The PDK used here is IHP SG13G2 with a modified .lib file: the timing, capacitance and power values were changed, while the .lef, .gds and wire RC files are unchanged. All results below are for the modified .lib, and differ from what the original PDK gives.

File: config.mk
export PLATFORM = ihp-sg13g2
export DESIGN_NAME = fpu_arbiter
export DESIGN_NICKNAME = d
export VERILOG_FILES = /design/src/rtl/fpu_pkg.sv /design/src/rtl/fpu_arbiter_rr_picker.sv /design/src/rtl/fpu_arbiter.sv
export SDC_FILE = /design/constraint.sdc
export NUM_CORES = 1
export LEC_CHECK = 0
export BUFFER_PORTS_ARGS = -buffer_cell sg13g2_buf_2
export CORE_MARGIN = 18
export CORE_UTILIZATION = 34
export DETAILED_ROUTE_END_ITERATION = 8
export LIB_FILES = /design/modified/sg13g2_stdcell_typ_1p20V_25C.lib
export SYNTH_ARGS = -nofsm -noshare
export SYNTH_HDL_FRONTEND = slang
export SYNTH_SLANG_ARGS = --single-unit
File: constraint.sdc
create_clock -name clock -period 1 [get_ports clock]
set_input_delay 0.2 -clock clock [delete_from_list [all_inputs] [get_ports clock]]
set_output_delay 0.2 -clock clock [all_outputs]
set_load 0.03 [all_outputs]
File: src/rtl/fpu_pkg.sv
// Shared definitions for the fpu arbiter slice: command codes, data width,
// arbiter state encoding and the quiet-NaN value returned on a watchdog abort.
package fpu_pkg;

    localparam int FPU_WIDTH = 32;

    localparam logic [3:0] FPU_CMD_ADD  = 4'h0;
    localparam logic [3:0] FPU_CMD_SUB  = 4'h1;
    localparam logic [3:0] FPU_CMD_MUL  = 4'h2;
    localparam logic [3:0] FPU_CMD_DIV  = 4'h3;
    localparam logic [3:0] FPU_CMD_SQRT = 4'h4;
    localparam logic [3:0] FPU_CMD_CMP  = 4'h5;
    localparam logic [3:0] FPU_CMD_I2F  = 4'h6;
    localparam logic [3:0] FPU_CMD_F2I  = 4'h7;

    typedef enum logic [1:0] {
        IDLE  = 2'd0,
        ISSUE = 2'd1,
        WAIT  = 2'd2,
        RESP  = 2'd3
    } arb_state_e;

    localparam logic [FPU_WIDTH-1:0] FPU_QNAN = 32'h7FC00000;

endpackage

File: src/rtl/fpu_arbiter_rr_picker.sv
// rr_picker: combinational round-robin selection. Scans upward from the
// requester after last_grant and wraps around; grant is one-hot, found says
// whether any requester was valid.
module rr_picker #(
    parameter int N_REQ = 2,
    parameter int IDX_W = 1
) (
    input  logic [N_REQ-1:0] valid,
    input  logic [IDX_W-1:0] last_grant,
    output logic [N_REQ-1:0] grant,
    output logic             found
);

    // First pass covers indices above last_grant, second pass the wrapped part.
    always_comb begin
        grant = '0;
        found = 1'b0;
        for (int j = 0; j < N_REQ; j++) begin
            if (!found && valid[j] && (j > int'(last_grant))) begin
                grant[j] = 1'b1;
                found    = 1'b1;
            end
        end
        for (int j = 0; j < N_REQ; j++) begin
            if (!found && valid[j] && (j <= int'(last_grant))) begin
                grant[j] = 1'b1;
                found    = 1'b1;
            end
        end
    end

endmodule

File: src/rtl/fpu_arbiter.sv
// fpu_arbiter: shares a single fpu between N_REQ requesters with round-robin
// arbitration. One operation is in flight at a time:
//   IDLE  -> grant, latch operands, pulse req_ready[owner]
//   ISSUE -> fpu_input_rdy held until fpu_input_ack
//   WAIT  -> wait for fpu_output_rdy, pulse fpu_output_ack
//   RESP  -> rsp_valid[owner] held until rsp_ack[owner]
// Handshakes: a requester holds req_valid and its operands until it sees its
// req_ready pulse; a response stays on rsp_valid/rsp_result until the owner's
// rsp_ack is sampled high; the fpu side is a level rdy / pulse ack pair.
// Optional watchdog: define FPU_ARB_TIMEOUT_EN to abort a stuck operation
// after TIMEOUT_CYCLES with a qNaN result and a sticky timeout flag.
module fpu_arbiter
    import fpu_pkg::*;
#(
    parameter int N_REQ          = 2,
    parameter int TIMEOUT_CYCLES = 64
) (
    input  logic                  clock,
    input  logic                  reset,
    input  logic [N_REQ-1:0]      req_valid,
    input  logic [4*N_REQ-1:0]    req_command,
    input  logic [32*N_REQ-1:0]   req_a,
    input  logic [32*N_REQ-1:0]   req_b,
    output logic [N_REQ-1:0]      req_ready,
    output logic [N_REQ-1:0]      rsp_valid,
    output logic [31:0]           rsp_result,
    input  logic [N_REQ-1:0]      rsp_ack,
    output logic [3:0]            fpu_command,
    output logic [31:0]           fpu_data_a,
    output logic [31:0]           fpu_data_b,
    output logic                  fpu_input_rdy,
    input  logic                  fpu_input_ack,
    input  logic                  fpu_output_rdy,
    output logic                  fpu_output_ack,
    input  logic [31:0]           fpu_result,
    output logic                  busy,
    output logic                  timeout,
    output logic [1:0]            arb_state
);

    localparam int IDX_W = $clog2(N_REQ);

    localparam logic [1:0] ST_IDLE  = IDLE;
    localparam logic [1:0] ST_ISSUE = ISSUE;
    localparam logic [1:0] ST_WAIT  = WAIT;
    localparam logic [1:0] ST_RESP  = RESP;

    logic [1:0]       state;
    logic [N_REQ-1:0] owner_oh;
    logic [IDX_W-1:0] owner_idx;
    logic [IDX_W-1:0] last_grant;

    logic [N_REQ-1:0] pick_grant;
    logic             pick_found;
    logic [IDX_W-1:0] pick_idx;
    logic [3:0]       pick_cmd;
    logic [31:0]      pick_a;
    logic [31:0]      pick_b;
    logic             wd_fire;

    rr_picker #(
        .N_REQ (N_REQ),
        .IDX_W (IDX_W)
    ) u_picker (
        .valid      (req_valid),
        .last_grant (last_grant),
        .grant      (pick_grant),
        .found      (pick_found)
    );

    // Select the winning requester's operands and index from the one-hot grant.
    always_comb begin
        pick_idx = '0;
        pick_cmd = '0;
        pick_a   = '0;
        pick_b   = '0;
        for (int j = 0; j < N_REQ; j++) begin
            if (pick_grant[j]) begin
                pick_idx = IDX_W'(j);
                pick_cmd = req_command[4*j +: 4];
                pick_a   = req_a[32*j +: 32];
                pick_b   = req_b[32*j +: 32];
            end
        end
    end

`ifdef FPU_ARB_TIMEOUT_EN
    localparam int WD_W = $clog2(TIMEOUT_CYCLES + 1);

    logic [WD_W-1:0] wd_cnt;
    logic            timeout_q;

    // Fires on the last allowed ISSUE/WAIT cycle unless the fpu completes in it.
    assign wd_fire = ((state == ST_ISSUE && !(fpu_input_ack && fpu_output_rdy)) ||
                      (state == ST_WAIT  && !fpu_output_rdy)) &&
                     (wd_cnt == WD_W'(TIMEOUT_CYCLES - 1));

    // Watchdog counter restarts for every operation; timeout flag is sticky.
    always_ff @(posedge clock or negedge reset) begin
        if (!reset) begin
            wd_cnt    <= '0;
            timeout_q <= 1'b0;
        end else begin
            if (state == ST_IDLE) begin
                wd_cnt <= '0;
            end else if (state == ST_ISSUE || state == ST_WAIT) begin
                wd_cnt <= wd_cnt + WD_W'(1);
            end
            if (wd_fire) begin
                timeout_q <= 1'b1;
            end
        end
    end

    assign timeout = timeout_q;
`else
    assign wd_fire = 1'b0;
    // Watchdog absent: the flag is constant low.
    assign timeout = 1'b0 && (TIMEOUT_CYCLES > 0);
`endif

    // Arbitration FSM with registered handshake outputs.
    always_ff @(posedge clock or negedge reset) begin
        if (!reset) begin
            state          <= ST_IDLE;
            owner_oh       <= '0;
            owner_idx      <= '0;
            last_grant     <= IDX_W'(N_REQ - 1);
            req_ready      <= '0;
            rsp_valid      <= '0;
            rsp_result     <= '0;
            fpu_command    <= '0;
            fpu_data_a     <= '0;
            fpu_data_b     <= '0;
            fpu_input_rdy  <= 1'b0;
            fpu_output_ack <= 1'b0;
        end else begin
            req_ready      <= '0;
            fpu_output_ack <= 1'b0;
            case (state)
                ST_IDLE: begin
                    if (pick_found) begin
                        fpu_command   <= pick_cmd;
                        fpu_data_a    <= pick_a;
                        fpu_data_b    <= pick_b;
                        owner_oh      <= pick_grant;
                        owner_idx     <= pick_idx;
                        req_ready     <= pick_grant;
                        fpu_input_rdy <= 1'b1;
                        state         <= ST_ISSUE;
                    end
                end
                ST_ISSUE: begin
                    if (fpu_input_ack && fpu_output_rdy) begin
                        rsp_result     <= fpu_result;
                        fpu_output_ack <= 1'b1;
                        fpu_input_rdy  <= 1'b0;
                        rsp_valid      <= owner_oh;
                        state          <= ST_RESP;
                    end else if (wd_fire) begin
                        rsp_result     <= FPU_QNAN;
                        fpu_output_ack <= 1'b1;
                        fpu_input_rdy  <= 1'b0;
                        rsp_valid      <= owner_oh;
                        state          <= ST_RESP;
                    end else if (fpu_input_ack) begin
                        fpu_input_rdy <= 1'b0;
                        state         <= ST_WAIT;
                    end
                end
                ST_WAIT: begin
                    if (fpu_output_rdy) begin
                        rsp_result     <= fpu_result;
                        fpu_output_ack <= 1'b1;
                        rsp_valid      <= owner_oh;
                        state          <= ST_RESP;
                    end else if (wd_fire) begin
                        rsp_result     <= FPU_QNAN;
                        fpu_output_ack <= 1'b1;
                        rsp_valid      <= owner_oh;
                        state          <= ST_RESP;
                    end
                end
                default: begin
                    // Only the owner's ack releases the response.
                    if ((rsp_ack & owner_oh) != '0) begin
                        rsp_valid  <= '0;
                        last_grant <= owner_idx;
                        state      <= ST_IDLE;
                    end
                end
            endcase
        end
    end

    assign busy      = (state != ST_IDLE);
    assign arb_state = state;

endmodule

File: ihp-sg13g2_excerpts/config.mk
# Some lines of ihp-sg13g2/config.mk
# The design's config.mk overrides what is set with ?=.
export DONT_USE_CELLS += \
sg13g2_lgcp_1 \
sg13g2_sighold \
sg13g2_slgcp_1 \
sg13g2_dfrbp_2
export MIN_ROUTING_LAYER    ?= Metal2
export MAX_ROUTING_LAYER    ?= Metal5
File: ihp-sg13g2_excerpts/tech.lef
# Some lines of ihp-sg13g2/lef/sg13g2_tech.lef
LAYER Metal1
  TYPE ROUTING ;
  DIRECTION HORIZONTAL ;
  PITCH 0.42 ;
  WIDTH 0.16 ;
END Metal1
LAYER Metal2
  TYPE ROUTING ;
  DIRECTION VERTICAL ;
  PITCH 0.48 ;
  WIDTH 0.20 ;
END Metal2
LAYER Metal3
  TYPE ROUTING ;
  DIRECTION HORIZONTAL ;
  PITCH 0.42 ;
  WIDTH 0.20 ;
END Metal3
LAYER Metal4
  TYPE ROUTING ;
  DIRECTION VERTICAL ;
  PITCH 0.48 ;
  WIDTH 0.20 ;
END Metal4
LAYER Metal5
  TYPE ROUTING ;
  DIRECTION HORIZONTAL ;
  PITCH 0.42 ;
  WIDTH 0.20 ;
END Metal5
# Some lines of ihp-sg13g2/lef/sg13g2_stdcell.lef
SITE CoreSite
  CLASS CORE ;
  SIZE 0.48 BY 3.78 ;
END CoreSite
File: ihp-sg13g2_excerpts/setRC.tcl
# Some lines of ihp-sg13g2/setRC.tcl
# kohm/um and pF/um, for estimates until the routed wires are extracted.
set_layer_rc -layer Metal2 -resistance 2.53519E-03 -capacitance 1.69121E-04
set_layer_rc -layer Metal3 -resistance 1.54329E-03 -capacitance 1.82832E-04
set_layer_rc -layer Metal4 -resistance 6.31424E-04 -capacitance 1.66454E-04
set_layer_rc -layer Metal5 -resistance 6.84051E-04 -capacitance 8.57431E-05
set_wire_rc -signal -resistance 2.07259E-03 -capacitance 1.73072E-04
set_wire_rc -clock -resistance 2.48603E-03 -capacitance 1.44812E-04
File: ihp-sg13g2_excerpts/modified/cells.lib
/* modified .lib: these are not the original PDK's values */
/* An excerpt, not the whole library; the values are the modified ones that the flow read. Cells:
   for some kinds of gate, the type with the most total area after synthesis of run 1. It also
   covers part of the worst setup path after layout of run 1. Delay tables are given for some arcs
   of that path, cut to the rows and columns near its slews and loads. Further tables are examples,
   with their first few index points only. Other cells, attributes and tables are omitted. */
/* /design/modified/sg13g2_stdcell_typ_1p20V_25C.lib (modified) */
library (sg13g2_stdcell_typ_1p20V_25C) {
  delay_model : table_lookup;
  capacitive_load_unit (1,pf);
  leakage_power_unit : "1pW";
  time_unit : "1ns";
  voltage_unit : "1V";
  nom_voltage : 1.2;
  power_lut_template (POWER_7x7ds1) {
    variable_1 : input_transition_time;
    variable_2 : total_output_net_capacitance;
  }
  lu_table_template (TIMING_DELAY_7x7ds1) {
    variable_1 : input_net_transition;
    variable_2 : total_output_net_capacitance;
  }
  power_lut_template (passive_POWER_7x1ds1) {
    variable_1 : input_transition_time;
  }
  cell (sg13g2_a22oi_1) {
    area : 10.8486;
    cell_leakage_power : 155.529;
    pin (Y) {
      direction : "output";
      function : "!((A1*A2)+(B1*B2))";
      max_capacitance : 0.3;
      timing () {
        related_pin : "A1";
        timing_sense : negative_unate;
        timing_type : combinational;
        cell_rise (TIMING_DELAY_7x7ds1) {
          index_1 ("0.0186, 0.0966");
          index_2 ("0.001, 0.0234, 0.039");
          values ( \
            "0.0675941, 0.231937, 0.344676", \
            "0.102535, 0.27357, 0.386775" \
          );
        }
      }
      internal_power () {
        related_pin : "B2";
        rise_power (POWER_7x7ds1) {
          index_1 ("0.0186, 0.0966, 0.174");
          index_2 ("0.001, 0.0234, 0.039");
          values ( \
            "0.00385925, 0.00422367, 0.00420608", \
            "0.00346432, 0.00388644, 0.00397655", \
            "0.00354248, 0.0038575, 0.00384477" \
          );
        }
      }
    }
    pin (A1) {
      direction : "input";
      capacitance : 0.00285532;
    }
    pin (A2) {
      direction : "input";
      capacitance : 0.00284803;
    }
    pin (B1) {
      direction : "input";
      capacitance : 0.00279484;
    }
    pin (B2) {
      direction : "input";
      capacitance : 0.00277416;
    }
  }
  cell (sg13g2_and2_1) {
    area : 9.072;
    cell_leakage_power : 152.747;
    pin (X) {
      direction : "output";
      function : "(A*B)";
      max_capacitance : 0.3;
      timing () {
        related_pin : "A";
        timing_sense : positive_unate;
        timing_type : combinational;
        cell_rise (TIMING_DELAY_7x7ds1) {
          index_1 ("0.0186, 0.0966, 0.174");
          index_2 ("0.001, 0.0234");
          values ( \
            "0.101435, 0.206675", \
            "0.150685, 0.257415", \
            "0.183005, 0.290998" \
          );
        }
      }
    }
    pin (A) {
      direction : "input";
      capacitance : 0.00244086;
    }
    pin (B) {
      direction : "input";
      capacitance : 0.00243468;
    }
  }
  cell (sg13g2_buf_8) {
    area : 23.5872;
    cell_leakage_power : 1025.18;
    pin (X) {
      direction : "output";
      function : "A";
      max_capacitance : 2.4;
      timing () {
        related_pin : "A";
        timing_sense : positive_unate;
        timing_type : combinational;
        cell_fall (TIMING_DELAY_7x7ds1) {
          index_1 ("0.0186, 0.0966");
          index_2 ("0.001, 0.1872");
          values ( \
            "0.0699753, 0.142728", \
            "0.11122, 0.185316" \
          );
        }
      }
    }
    pin (A) {
      direction : "input";
      capacitance : 0.0107072;
    }
  }
  cell (sg13g2_dfrbpq_1) {
    area : 48.9888;
    cell_leakage_power : 587.093;
    pin (Q) {
      direction : "output";
      function : "IQ";
      max_capacitance : 0.3;
    }
    pin (CLK) {
      direction : "input";
      capacitance : 0.00254811;
      internal_power () {
        rise_power (passive_POWER_7x1ds1) {
          index_1 ("0.0186, 0.0966, 0.174");
          values ( \
            "0.00883744, 0.0085284, 0.00854952" \
          );
        }
      }
    }
    pin (D) {
      direction : "input";
      capacitance : 0.00130605;
    }
    pin (RESET_B) {
      direction : "input";
      capacitance : 0.00467973;
    }
    ff (IQ,IQN) {
      clear : "RESET_B'";
      clocked_on : "CLK";
      next_state : "D";
    }
  }
  cell (sg13g2_dfrbpq_2) {
    area : 50.8032;
    pin (Q) {
      direction : "output";
      function : "IQ";
      max_capacitance : 0.6;
      timing () {
        related_pin : "CLK";
        timing_sense : non_unate;
        timing_type : rising_edge;
        cell_fall (TIMING_DELAY_7x7ds1) {
          index_1 ("0.0186, 0.0966, 0.174");
          index_2 ("0.001, 0.0468");
          values ( \
            "0.136773, 0.187919", \
            "0.167586, 0.218673", \
            "0.188344, 0.239427" \
          );
        }
      }
    }
    pin (CLK) {
      direction : "input";
      capacitance : 0.00255674;
    }
    pin (D) {
      direction : "input";
      capacitance : 0.00130942;
    }
    pin (RESET_B) {
      direction : "input";
      capacitance : 0.00472026;
    }
    ff (IQ,IQN) {
      clear : "RESET_B'";
      clocked_on : "CLK";
      next_state : "D";
    }
  }
  cell (sg13g2_inv_1) {
    area : 5.4432;
    cell_leakage_power : 124.746;
    pin (Y) {
      direction : "output";
      function : "!(A)";
      max_capacitance : 0.3;
      timing () {
        related_pin : "A";
        timing_sense : negative_unate;
        timing_type : combinational;
        cell_rise (TIMING_DELAY_7x7ds1) {
          index_1 ("0.0186, 0.0966");
          index_2 ("0.001, 0.0234");
          values ( \
            "0.0228268, 0.0942356", \
            "0.0442151, 0.141391" \
          );
        }
      }
    }
    pin (A) {
      direction : "input";
      capacitance : 0.00263805;
    }
  }
  cell (sg13g2_mux2_1) {
    area : 18.144;
    cell_leakage_power : 268.51;
    pin (X) {
      direction : "output";
      function : "(!S*A0)+(S*A1)";
      max_capacitance : 0.3;
      timing () {
        related_pin : "A0";
        timing_sense : positive_unate;
        timing_type : combinational;
        cell_rise (TIMING_DELAY_7x7ds1) {
          index_1 ("0.0186, 0.0966, 0.174");
          index_2 ("0.001, 0.0234");
          values ( \
            "0.068431, 0.1296", \
            "0.0991918, 0.160649", \
            "0.120124, 0.182355" \
          );
        }
      }
      internal_power () {
        related_pin : "S";
        rise_power (POWER_7x7ds1) {
          index_1 ("0.0186, 0.0966, 0.174");
          index_2 ("0.001, 0.0234");
          values ( \
            "0.0114367, 0.0119163", \
            "0.0113216, 0.0117769", \
            "0.0112823, 0.0116484" \
          );
        }
      }
    }
    pin (A0) {
      direction : "input";
      capacitance : 0.00228005;
    }
    pin (A1) {
      direction : "input";
      capacitance : 0.00236538;
    }
    pin (S) {
      direction : "input";
      capacitance : 0.00414125;
    }
  }
  cell (sg13g2_nand3_1) {
    area : 9.072;
    cell_leakage_power : 115.956;
    pin (Y) {
      direction : "output";
      function : "!(A*B*C)";
      max_capacitance : 0.3;
      timing () {
        related_pin : "A";
        timing_sense : negative_unate;
        timing_type : combinational;
        cell_rise (TIMING_DELAY_7x7ds1) {
          index_1 ("0.0186, 0.0966, 0.174");
          index_2 ("0.001, 0.0234, 0.039");
          values ( \
            "0.0243377, 0.0849178, 0.125995", \
            "0.0468295, 0.12575, 0.168147", \
            "0.0579904, 0.158197, 0.20548" \
          );
        }
      }
    }
    pin (A) {
      direction : "input";
      capacitance : 0.0025054;
    }
    pin (B) {
      direction : "input";
      capacitance : 0.00261826;
    }
    pin (C) {
      direction : "input";
      capacitance : 0.00259188;
    }
  }
  cell (sg13g2_nor2_1) {
    area : 7.2576;
    cell_leakage_power : 150.921;
    pin (Y) {
      direction : "output";
      function : "!(A+B)";
      max_capacitance : 0.3;
      timing () {
        related_pin : "A";
        timing_sense : negative_unate;
        timing_type : combinational;
        cell_rise (TIMING_DELAY_7x7ds1) {
          index_1 ("0.0186, 0.0966");
          index_2 ("0.001, 0.0234, 0.039");
          values ( \
            "0.0373336, 0.153896, 0.233799", \
            "0.0583934, 0.181596, 0.261768" \
          );
        }
      }
    }
    pin (A) {
      direction : "input";
      capacitance : 0.00380085;
    }
    pin (B) {
      direction : "input";
      capacitance : 0.00364882;
    }
  }
  cell (sg13g2_o21ai_1) {
    area : 9.072;
    cell_leakage_power : 235.55;
    pin (Y) {
      direction : "output";
      function : "!((A1+A2)*B1)";
      max_capacitance : 0.3;
      timing () {
        related_pin : "A1";
        timing_sense : negative_unate;
        timing_type : combinational;
        cell_rise (TIMING_DELAY_7x7ds1) {
          index_1 ("0.0186, 0.0966");
          index_2 ("0.001, 0.0234, 0.039");
          values ( \
            "0.0608258, 0.203501, 0.301195", \
            "0.086767, 0.232989, 0.330942" \
          );
        }
      }
    }
    pin (A1) {
      direction : "input";
      capacitance : 0.00380985;
    }
    pin (A2) {
      direction : "input";
      capacitance : 0.00377488;
    }
    pin (B1) {
      direction : "input";
      capacitance : 0.00362688;
    }
  }
  cell (sg13g2_or2_2) {
    area : 10.8864;
    cell_leakage_power : 195.018;
    pin (X) {
      direction : "output";
      function : "(A+B)";
      max_capacitance : 0.6;
      timing () {
        related_pin : "A";
        timing_sense : positive_unate;
        timing_type : combinational;
        cell_fall (TIMING_DELAY_7x7ds1) {
          index_1 ("0.0186, 0.0966");
          index_2 ("0.001, 0.0468");
          values ( \
            "0.177236, 0.292556", \
            "0.222301, 0.338388" \
          );
        }
      }
    }
    pin (A) {
      direction : "input";
      capacitance : 0.00297187;
    }
    pin (B) {
      direction : "input";
      capacitance : 0.00276319;
    }
  }
  cell (sg13g2_tielo) {
    area : 7.2576;
    cell_leakage_power : 68.8391;
    pin (L_LO) {
      direction : "output";
      function : "0";
    }
  }
}
# results with the modified .lib
* Cells and area after synthesis of run 1, for the excerpt's cell types
** Cells by type
- dfrbpq_1 :: count 111, area of all instances 5437.8 µm²
- a22oi_1 :: count 72, area of all instances 781.1 µm²
- mux2_1 :: count 33, area of all instances 598.8 µm²
- nor2_1 :: count 72, area of all instances 522.5 µm²
- buf_8 :: count 14, area of all instances 330.2 µm²
- o21ai_1 :: count 6, area of all instances 54.4 µm²
- inv_1 :: count 5, area of all instances 27.2 µm²
- nand3_1 :: count 3, area of all instances 27.2 µm²
- and2_1 :: count 2, area of all instances 18.1 µm²
- or2_2 :: count 1, area of all instances 10.9 µm²
- tielo :: count 1, area of all instances 7.3 µm²
- other types (14) :: count 112, area of all instances 1447.9 µm²
- all cells :: count 432, area of all instances 9263.4 µm²

* Worst setup path after layout of run 1, arc by arc
Loads are pin plus wire capacitance. Wire resistance can move a delay away from a plain table lookup.
** Launch
- Path type :: register -> output
- Clock arrival at the launching flip-flop :: 0.3746 ns
** Arc by arc
- dfrbpq_2 :: pins CLK to Q, edges rise to fall, wire delay to the input 0.0000 ns, slew at the input 0.0368 ns, fanout 2, output load 0.0080 pF, arc delay 0.1518 ns
- or2_2 :: pins A to X, edges fall to fall, wire delay to the input 0.0000 ns, slew at the input 0.0218 ns, fanout 2, output load 0.0231 pF, arc delay 0.2345 ns
- buf_8 :: pins A to X, edges fall to fall, wire delay to the input 0.0004 ns, slew at the input 0.0906 ns, fanout 2, output load 0.0220 pF, arc delay 0.1163 ns
- buf_8 :: pins A to X, edges fall to fall, wire delay to the input 0.0007 ns, slew at the input 0.0287 ns, fanout 1, output load 0.0337 pF, arc delay 0.0880 ns
** End of the path
- Data arrival time :: 0.9667 ns
- Required time :: 0.8000 ns
- Path slack :: -0.1667 ns

# results with the modified .lib
==> results.sh, run 1 <==
export IMPL_outcome="complete, but fails checks"
export IMPL_failed_checks="fanout limit, setup timing"
export IMPL_power_density_nw_per_um2=1460
export IMPL_synth_cell_types=25
export IMPL_critPathMaxStageDelay_ps=230
export IMPL_layout_setup_ws_ps=-167
export IMPL_yosys_warnings=1
export IMPL_preCtsSetupSlack_ps=-187
export IMPL_syn_avg_cell_area_sq_um=21.4
export IMPL_grt_setup_unrepaired="true"
export IMPL_drv_slew=0
export IMPL_antenna_found_initial=0
export IMPL_synth_area_mux_share_pct=6.46
export IMPL_crit_type="reg -> out"
export IMPL_seq_area_frac_synth_pct=58.7
export IMPL_synth_comb_area_leader="compound AO/OA/AOI/OAI gates"
export IMPL_layout_nets=1022
export IMPL_synth_compound_area_share_pct=19.2
export IMPL_num_antenna_cells=0
export IMPL_critical_path_top_delay_family="simple AND/OR/NAND/NOR gates"
export IMPL_io_pins=286
export IMPL_grt_pass1_vias=5044
export IMPL_grt_pass1_wl_mm=38.7
export IMPL_clk_latency_ps=380
export IMPL_grtUsageTotal_pct=8.66
export IMPL_ant_nets=0
export IMPL_crit_buf_inv=2
export IMPL_fin_crit_ps=1170
export IMPL_yosys_register_bits=111
export IMPL_skew_ps=5.92
export IMPL_area_delta_synth_final_pct=66.8
export IMPL_clk_pin_slew_ps=40
export IMPL_num_rows=43
export IMPL_cts_root_buf="buf_8"
export IMPL_crit_start="arb_state[1]$_DFFE_PN0P_"
export IMPL_maxCapViolations=0
export IMPL_worstMarginPinSlew_ps=232
export IMPL_cts_tree="done"
export IMPL_coreArea_sq_um=26800
export IMPL_reg2reg_from="arb_state[1]$_DFFE_PN0P_"
export IMPL_min_from="req_command[7]"
export IMPL_grt_max_degree=17
export IMPL_ff2ff_path_depth=7
export IMPL_crit_arrival_ps=970
export IMPL_cp_start_kind="flop"
export IMPL_cts_num_sinks=111
export IMPL_via_per_inst=5.71
export IMPL_cpMaxStageDelayCell="or2_2"
export IMPL_synth_simple_area_share_pct=7.56
export IMPL_post_route_util_pct=57.8
export IMPL_drv_fanout=1
export IMPL_cp_end_kind="primary output"
export IMPL_netlist_area_sq_um=9270
export IMPL_crit_path_frequent_cell="buf_8"
export IMPL_setup_violations=94
export IMPL_syn_inst=432
export IMPL_finalHoldViolCount=0
export IMPL_drc_errors=0
export IMPL_ir_drop_v=0.0125
export IMPL_synth_xor_area_share_pct=0
export IMPL_dieArea_sq_um=40400
export IMPL_gp_congestion=0.642
export IMPL_max_freq_mhz=857
export IMPL_drive_above_1_share_pct=60.0
export IMPL_p_leak_nw=1110
export IMPL_cts_buffer_depth=2
export IMPL_cp_max_fo=2
export IMPL_vias=4905
export IMPL_drt_pass1_iterations=5
export IMPL_numPortBuffers=284
export IMPL_timing_slew_headroom_pct=90.7
export IMPL_timing_rr_end="fpu_data_a[8]$_DFFE_PN0P_"
export IMPL_holdCritPathClass="in -> reg"
export IMPL_drt_total_wl_mm=27.4
export IMPL_die_y_um=201
export IMPL_wire_per_inst_um=31.9
export IMPL_dp_hpwl_mm=20.9
export IMPL_required_ps=800
export IMPL_critical_path_depth=3
export IMPL_fin_crit_sh_pct=117
export IMPL_htree_levels=4
export IMPL_r2r_slack_ps=-160
export IMPL_synthesis_nets=608
export IMPL_crit_chain="or2_2 -> buf_8 -> buf_8"
export IMPL_cts_made_buffers=17
export IMPL_initial_core_util_pct=34.6
export IMPL_fin_hold_ws_ps=94.3
export IMPL_die_w_um=201
export IMPL_taps=0
export IMPL_dr_first_iter_drc_count=313
export IMPL_cp_endpoint="busy"
export IMPL_grt_overflow_total=0
cell usage in the layout (no fill, tap or decap), drive strengths merged:
cell type	n
a21o	4
a21oi	73
a22oi	72
and2	2
and3	1
buf	416
dfrbpq	111
dlygate4sd3	32
inv	20
mux2	33
nand2	2
nand2b	1
nand3	3
nor2	74
nor2b	5
nor3	1
o21ai	6
or2	2
tielo	1
per-layer routing:
layer | wire [um] | track usage (%)
Metal5 | 0 | 0
Metal4 | 701 | 0.142
Metal3 | 12100 | 13.6
Metal2 | 14600 | 21.7
logic make-up after synthesis:
family	after synthesis
AO/OA/AOI/OAI	155
buffers and inverters	41
flip-flops	111
multiplexers	33
other	1
AND/OR/NAND/NOR	91
layout make-up:
cell class	instances	area, sq um
clock inverter	15	81.6
multi-input combinational	279	3420
inverter	5	27.2
sequential	111	5440
fill	1319	11300
clock buffer	17	749
tie	1	7.26
timing repair buffer	431	5740
worst reg2reg max path: stages, from the launching register on:
cell and delay, ps:
dfrbpq_2 150, or2_2 230, nor2_2 180, buf_8 190
buf_16 120, buf_16 90, nor2_2 30, a21oi_2 70
per-stage QoR:
step | cells | setup TNS [ps] | power, W | cell area [sq um]
3_3_place_gp | 782 | -9330 | 0.0162 | 12700
2_1_floorplan | 432 | -4910 | 0.0128 | 9270
4_1_cts | 853 | -7900 | 0.0222 | 15100
5_1_grt | 859 | -15380 | 0.0235 | 15500
6_report | 859 | -8880 | 0.0226 | 15500
3_5_place_dp | 782 | -10100 | 0.0163 | 12700
worst min-delay path by stage:
| stage | end | slack [ps] | cells past startpoint |
|---|---|---|---|
| final | fpu_command[3]$_DFFE_PN0P_ | 90 | 3 |
| after global routing | fpu_data_a[3]$_DFFE_PN0P_ | 60 | 3 |
| after CTS | fpu_command[0]$_DFFE_PN0P_ | 70 | 3 |
| after detailed placement | rsp_valid[1]$_DFFE_PN0P_ | 240 | 2 |
| after global placement | rsp_valid[1]$_DFFE_PN0P_ | 240 | 2 |
| after floorplan | last_grant$_DFFE_PN1P_ | 240 | 1 |
what timing repair did:
action | CTS | global route
endpoints found under the setup margin | 95 | 103
pin swaps | 16 | 8
resized for setup | 127 | 30
setup buffers | 7 | 8
hold endpoints to repair | 32 | 0
hold buffers | 32 | 0
registers in the layout, summed over array words and instances (netlist names):
signal          flops
arb_state           2
fpu_command         4
fpu_data_a         32
fpu_data_b         32
fpu_input_rdy       1
fpu_output_ack      1
last_grant          1
owner_oh            2
req_ready           2
rsp_result         32
rsp_valid           2
report_power, final:
group,internal (W),total (W),switching [W]
Sequential,0.00719,0.00812,0.000929
Combinational,0.00524,0.0100,0.00481
Clock,0.00302,0.00439,0.00137
Total,0.0154,0.0226,0.00711
cell usage after synthesis (all sizes together):
cell      n  area, sq um
o21ai     6         54.4
dfrbpq  111         5440
buf      36          715
and2      2         18.1
inv       5         27.2
a21oi    73          891
a22oi    72          781
and3      1         12.7
mux2     33          599
tielo     1         7.26
nor2     74          544
nand3     3         27.2
nor3      1         9.07
nor2b     5         45.4
a21o      4         50.8
nand2     2         14.5
or2       2         20.0
nand2b    1         9.07
(Power assumes the default switching activity.)
==> inputs of run 2 (changes only) <==
PLACE_DENSITY = 0.62   (was default)
# results with the modified .lib
==> run 2 against run 1 <==
Wire length up 1.6%. Combinational power up 7%. The run still ends with fanout limit, setup timing unresolved. Non-clock buffer count up 12. Critical path type unchanged. Clock skew up 17 ps. Clock-buffer cell count unchanged. Maximum frequency down 1.2%. Sequential cell count unchanged. Total power up 3.3%. Via count about the same.
==> results.sh, run 2 (synthesized netlist as in run 1, its figures left out) <==
export IMPL_grt_overflow_total=0
export IMPL_wl_metal4_um=389
export IMPL_outcome="complete, but fails checks"
export IMPL_gp_congestion=0.604
export IMPL_top_regs="fpu_data_a x32, fpu_data_b x32, rsp_result x32"
export IMPL_dr_first_iter_drc_count=224
export IMPL_clk_pin_slew_ps=40
export IMPL_ff2ff_path_depth=8
export IMPL_placed_cells=788
export IMPL_skew_ps=22.8
export IMPL_cp_end_kind="primary output"
export IMPL_cp_max_fo=2
export IMPL_holdCritPathClass="in -> reg"
export IMPL_drv_slew=0
export IMPL_crit_type="reg -> out"
export IMPL_initial_core_util_pct=34.6
export IMPL_ir_drop_v=0.0234
export IMPL_max_freq_mhz=847
export IMPL_maxCapViolations=0
export IMPL_drt_total_wl_mm=27.9
export IMPL_dieArea_sq_um=40400
export IMPL_p_leak_nw=1090
export IMPL_wl_metal3_mm=12.5
export IMPL_cts_tree="done"
export IMPL_antenna_found_initial=0
export IMPL_final_common_cell="buf_2"
export IMPL_nFillCells=1314
export IMPL_fin_crit_sh_pct=118
export IMPL_die_y_um=201
export IMPL_failed_checks="fanout limit, setup timing"
export IMPL_layout_nets=1034
export IMPL_clk_latency_ps=390
export IMPL_numPortBuffers=284
export IMPL_coreArea_sq_um=26800
export IMPL_crit_arrival_ps=980
export IMPL_grt_max_degree=17
export IMPL_cp_endpoint="busy"
export IMPL_fin_hold_ws_ps=28.2
export IMPL_finalHoldViolCount=0
export IMPL_dp_hpwl_mm=20.7
export IMPL_worstMarginPinSlew_ps=268
export IMPL_cts_buffer_depth=2
export IMPL_drive_above_1_share_pct=61.2
export IMPL_grtUsageTotal_pct=8.90
export IMPL_reg2reg_from="arb_state[1]$_DFFE_PN0P_"
export IMPL_grt_setup_unrepaired="true"
export IMPL_cp_start_kind="flop"
export IMPL_cts_made_buffers=17
export IMPL_drc_errors=0
export IMPL_crit_start="arb_state[1]$_DFFE_PN0P_"
export IMPL_wire_per_inst_um=32.0
export IMPL_layout_cells_non_filler=871
export IMPL_drv_fanout=1
export IMPL_taps=0
export IMPL_required_ps=800
export IMPL_setup_violations=106
export IMPL_via_per_inst=5.64
export IMPL_grt_pass1_wl_mm=40.4
export IMPL_die_w_um=201
export IMPL_fin_crit_ps=1180
export IMPL_num_rows=43
export IMPL_layout_setup_ws_ps=-181
export IMPL_ant_nets=0
export IMPL_layout_common_cells="buf_2, dfrbpq_1, a22oi_1"
export IMPL_cts_root_buf="buf_8"
export IMPL_timing_slew_headroom_pct=89.3
export IMPL_r2r_slack_ps=-140
export IMPL_vias=4909
export IMPL_drt_pass1_iterations=4
export IMPL_power_density_nw_per_um2=1460
export IMPL_timing_rr_end="fpu_data_a[5]$_DFFE_PN0P_"
export IMPL_htree_levels=4
export IMPL_cts_num_sinks=111
export IMPL_grt_pass1_vias=5333
export IMPL_wl_metal2_mm=15.0
export IMPL_area_delta_synth_final_pct=72.3
export IMPL_io_pins=286
export IMPL_num_antenna_cells=0
## run 2: changes by cell type in the layout (fill, tap and decap cells not counted)
cell           before  now
buf_1              28   26
and2_2              0    1
buf_2             298  291
and2_1              2    1
buf_4              10    9
buf_8              33   53
nor2b_2             1    3
buf_16             47   50
nor2b_1             4    2
dlygate4sd3_1      32   31
## run 2: worst min path at each step
stage,endpoint,cells past startpoint,startpoint,slack (ps)
after global placement,rsp_valid[1]$_DFFE_PN0P_,2,rsp_valid[1]$_DFFE_PN0P_,240
after floorplan,last_grant$_DFFE_PN1P_,1,owner_oh[1]$_DFFE_PN0P_,240
after CTS,rsp_result[6]$_DFFE_PN0P_,2,fpu_result[6],0.3
final,rsp_result[6]$_DFFE_PN0P_,2,fpu_result[6],30
after detailed placement,rsp_valid[1]$_DFFE_PN0P_,2,rsp_valid[1]$_DFFE_PN0P_,250
after global routing,rsp_result[6]$_DFFE_PN0P_,2,fpu_result[6],6
## run 2: routing by layer
metal / part of all wire [%] / global-route usage, % / vias to the layer above
Metal5: 0 / 0 / -
Metal4: 1.4 / 0 / 0
Metal1: - / - / 2520
Metal3: 45 / 14.3 / 66
Metal2: 54 / 22.1 / 2323
## run 2: per-stage QoR
stage                     setup slack [ps]  util, %  setup TNS [ps]  area (sq um)  total power [W]
after floorplan                      -93.8        -           -4910          9270           0.0128
after global placement                -186     47.0          -13130         12600           0.0160
after detailed placement              -402     47.0          -16110         12600           0.0161
after CTS                             -191     58.1           -6620         15600           0.0227
after global routing                  -277     59.7          -18310         16000           0.0242
final                                 -181     59.7           -8740         16000           0.0233
## run 2: power by group
part | switching, W | internal, W
Clock | 0.00137 | 0.00302
Combinational | 0.00492 | 0.00579
Sequential | 0.00100 | 0.00719
Total | 0.00729 | 0.0160
## run 2: timing repair
action,CTS,global route
pin swaps,17,18
endpoints found under the setup margin,101,112
hold buffers,31,0
setup buffers,13,11
endpoints found under the hold margin,31,0
resized for setup,176,51
## run 2: layout make-up
cell class / instances / area [sq um] / area share [%]
multi-input combinational: 279 / 3430 / 21.5
clock buffer: 17 / 749 / 4.69
tie: 1 / 7.26 / 0.0454
sequential: 111 / 5440 / 34.1
timing repair buffer: 443 / 6230 / 39.0
clock inverter: 15 / 81.6 / 0.511
inverter: 5 / 27.2 / 0.170
## run 2: critical path: stages, from the launching register on
cell      delay, ps
dfrbpq_2        150
or2_2           240
buf_8           120
buf_8            90
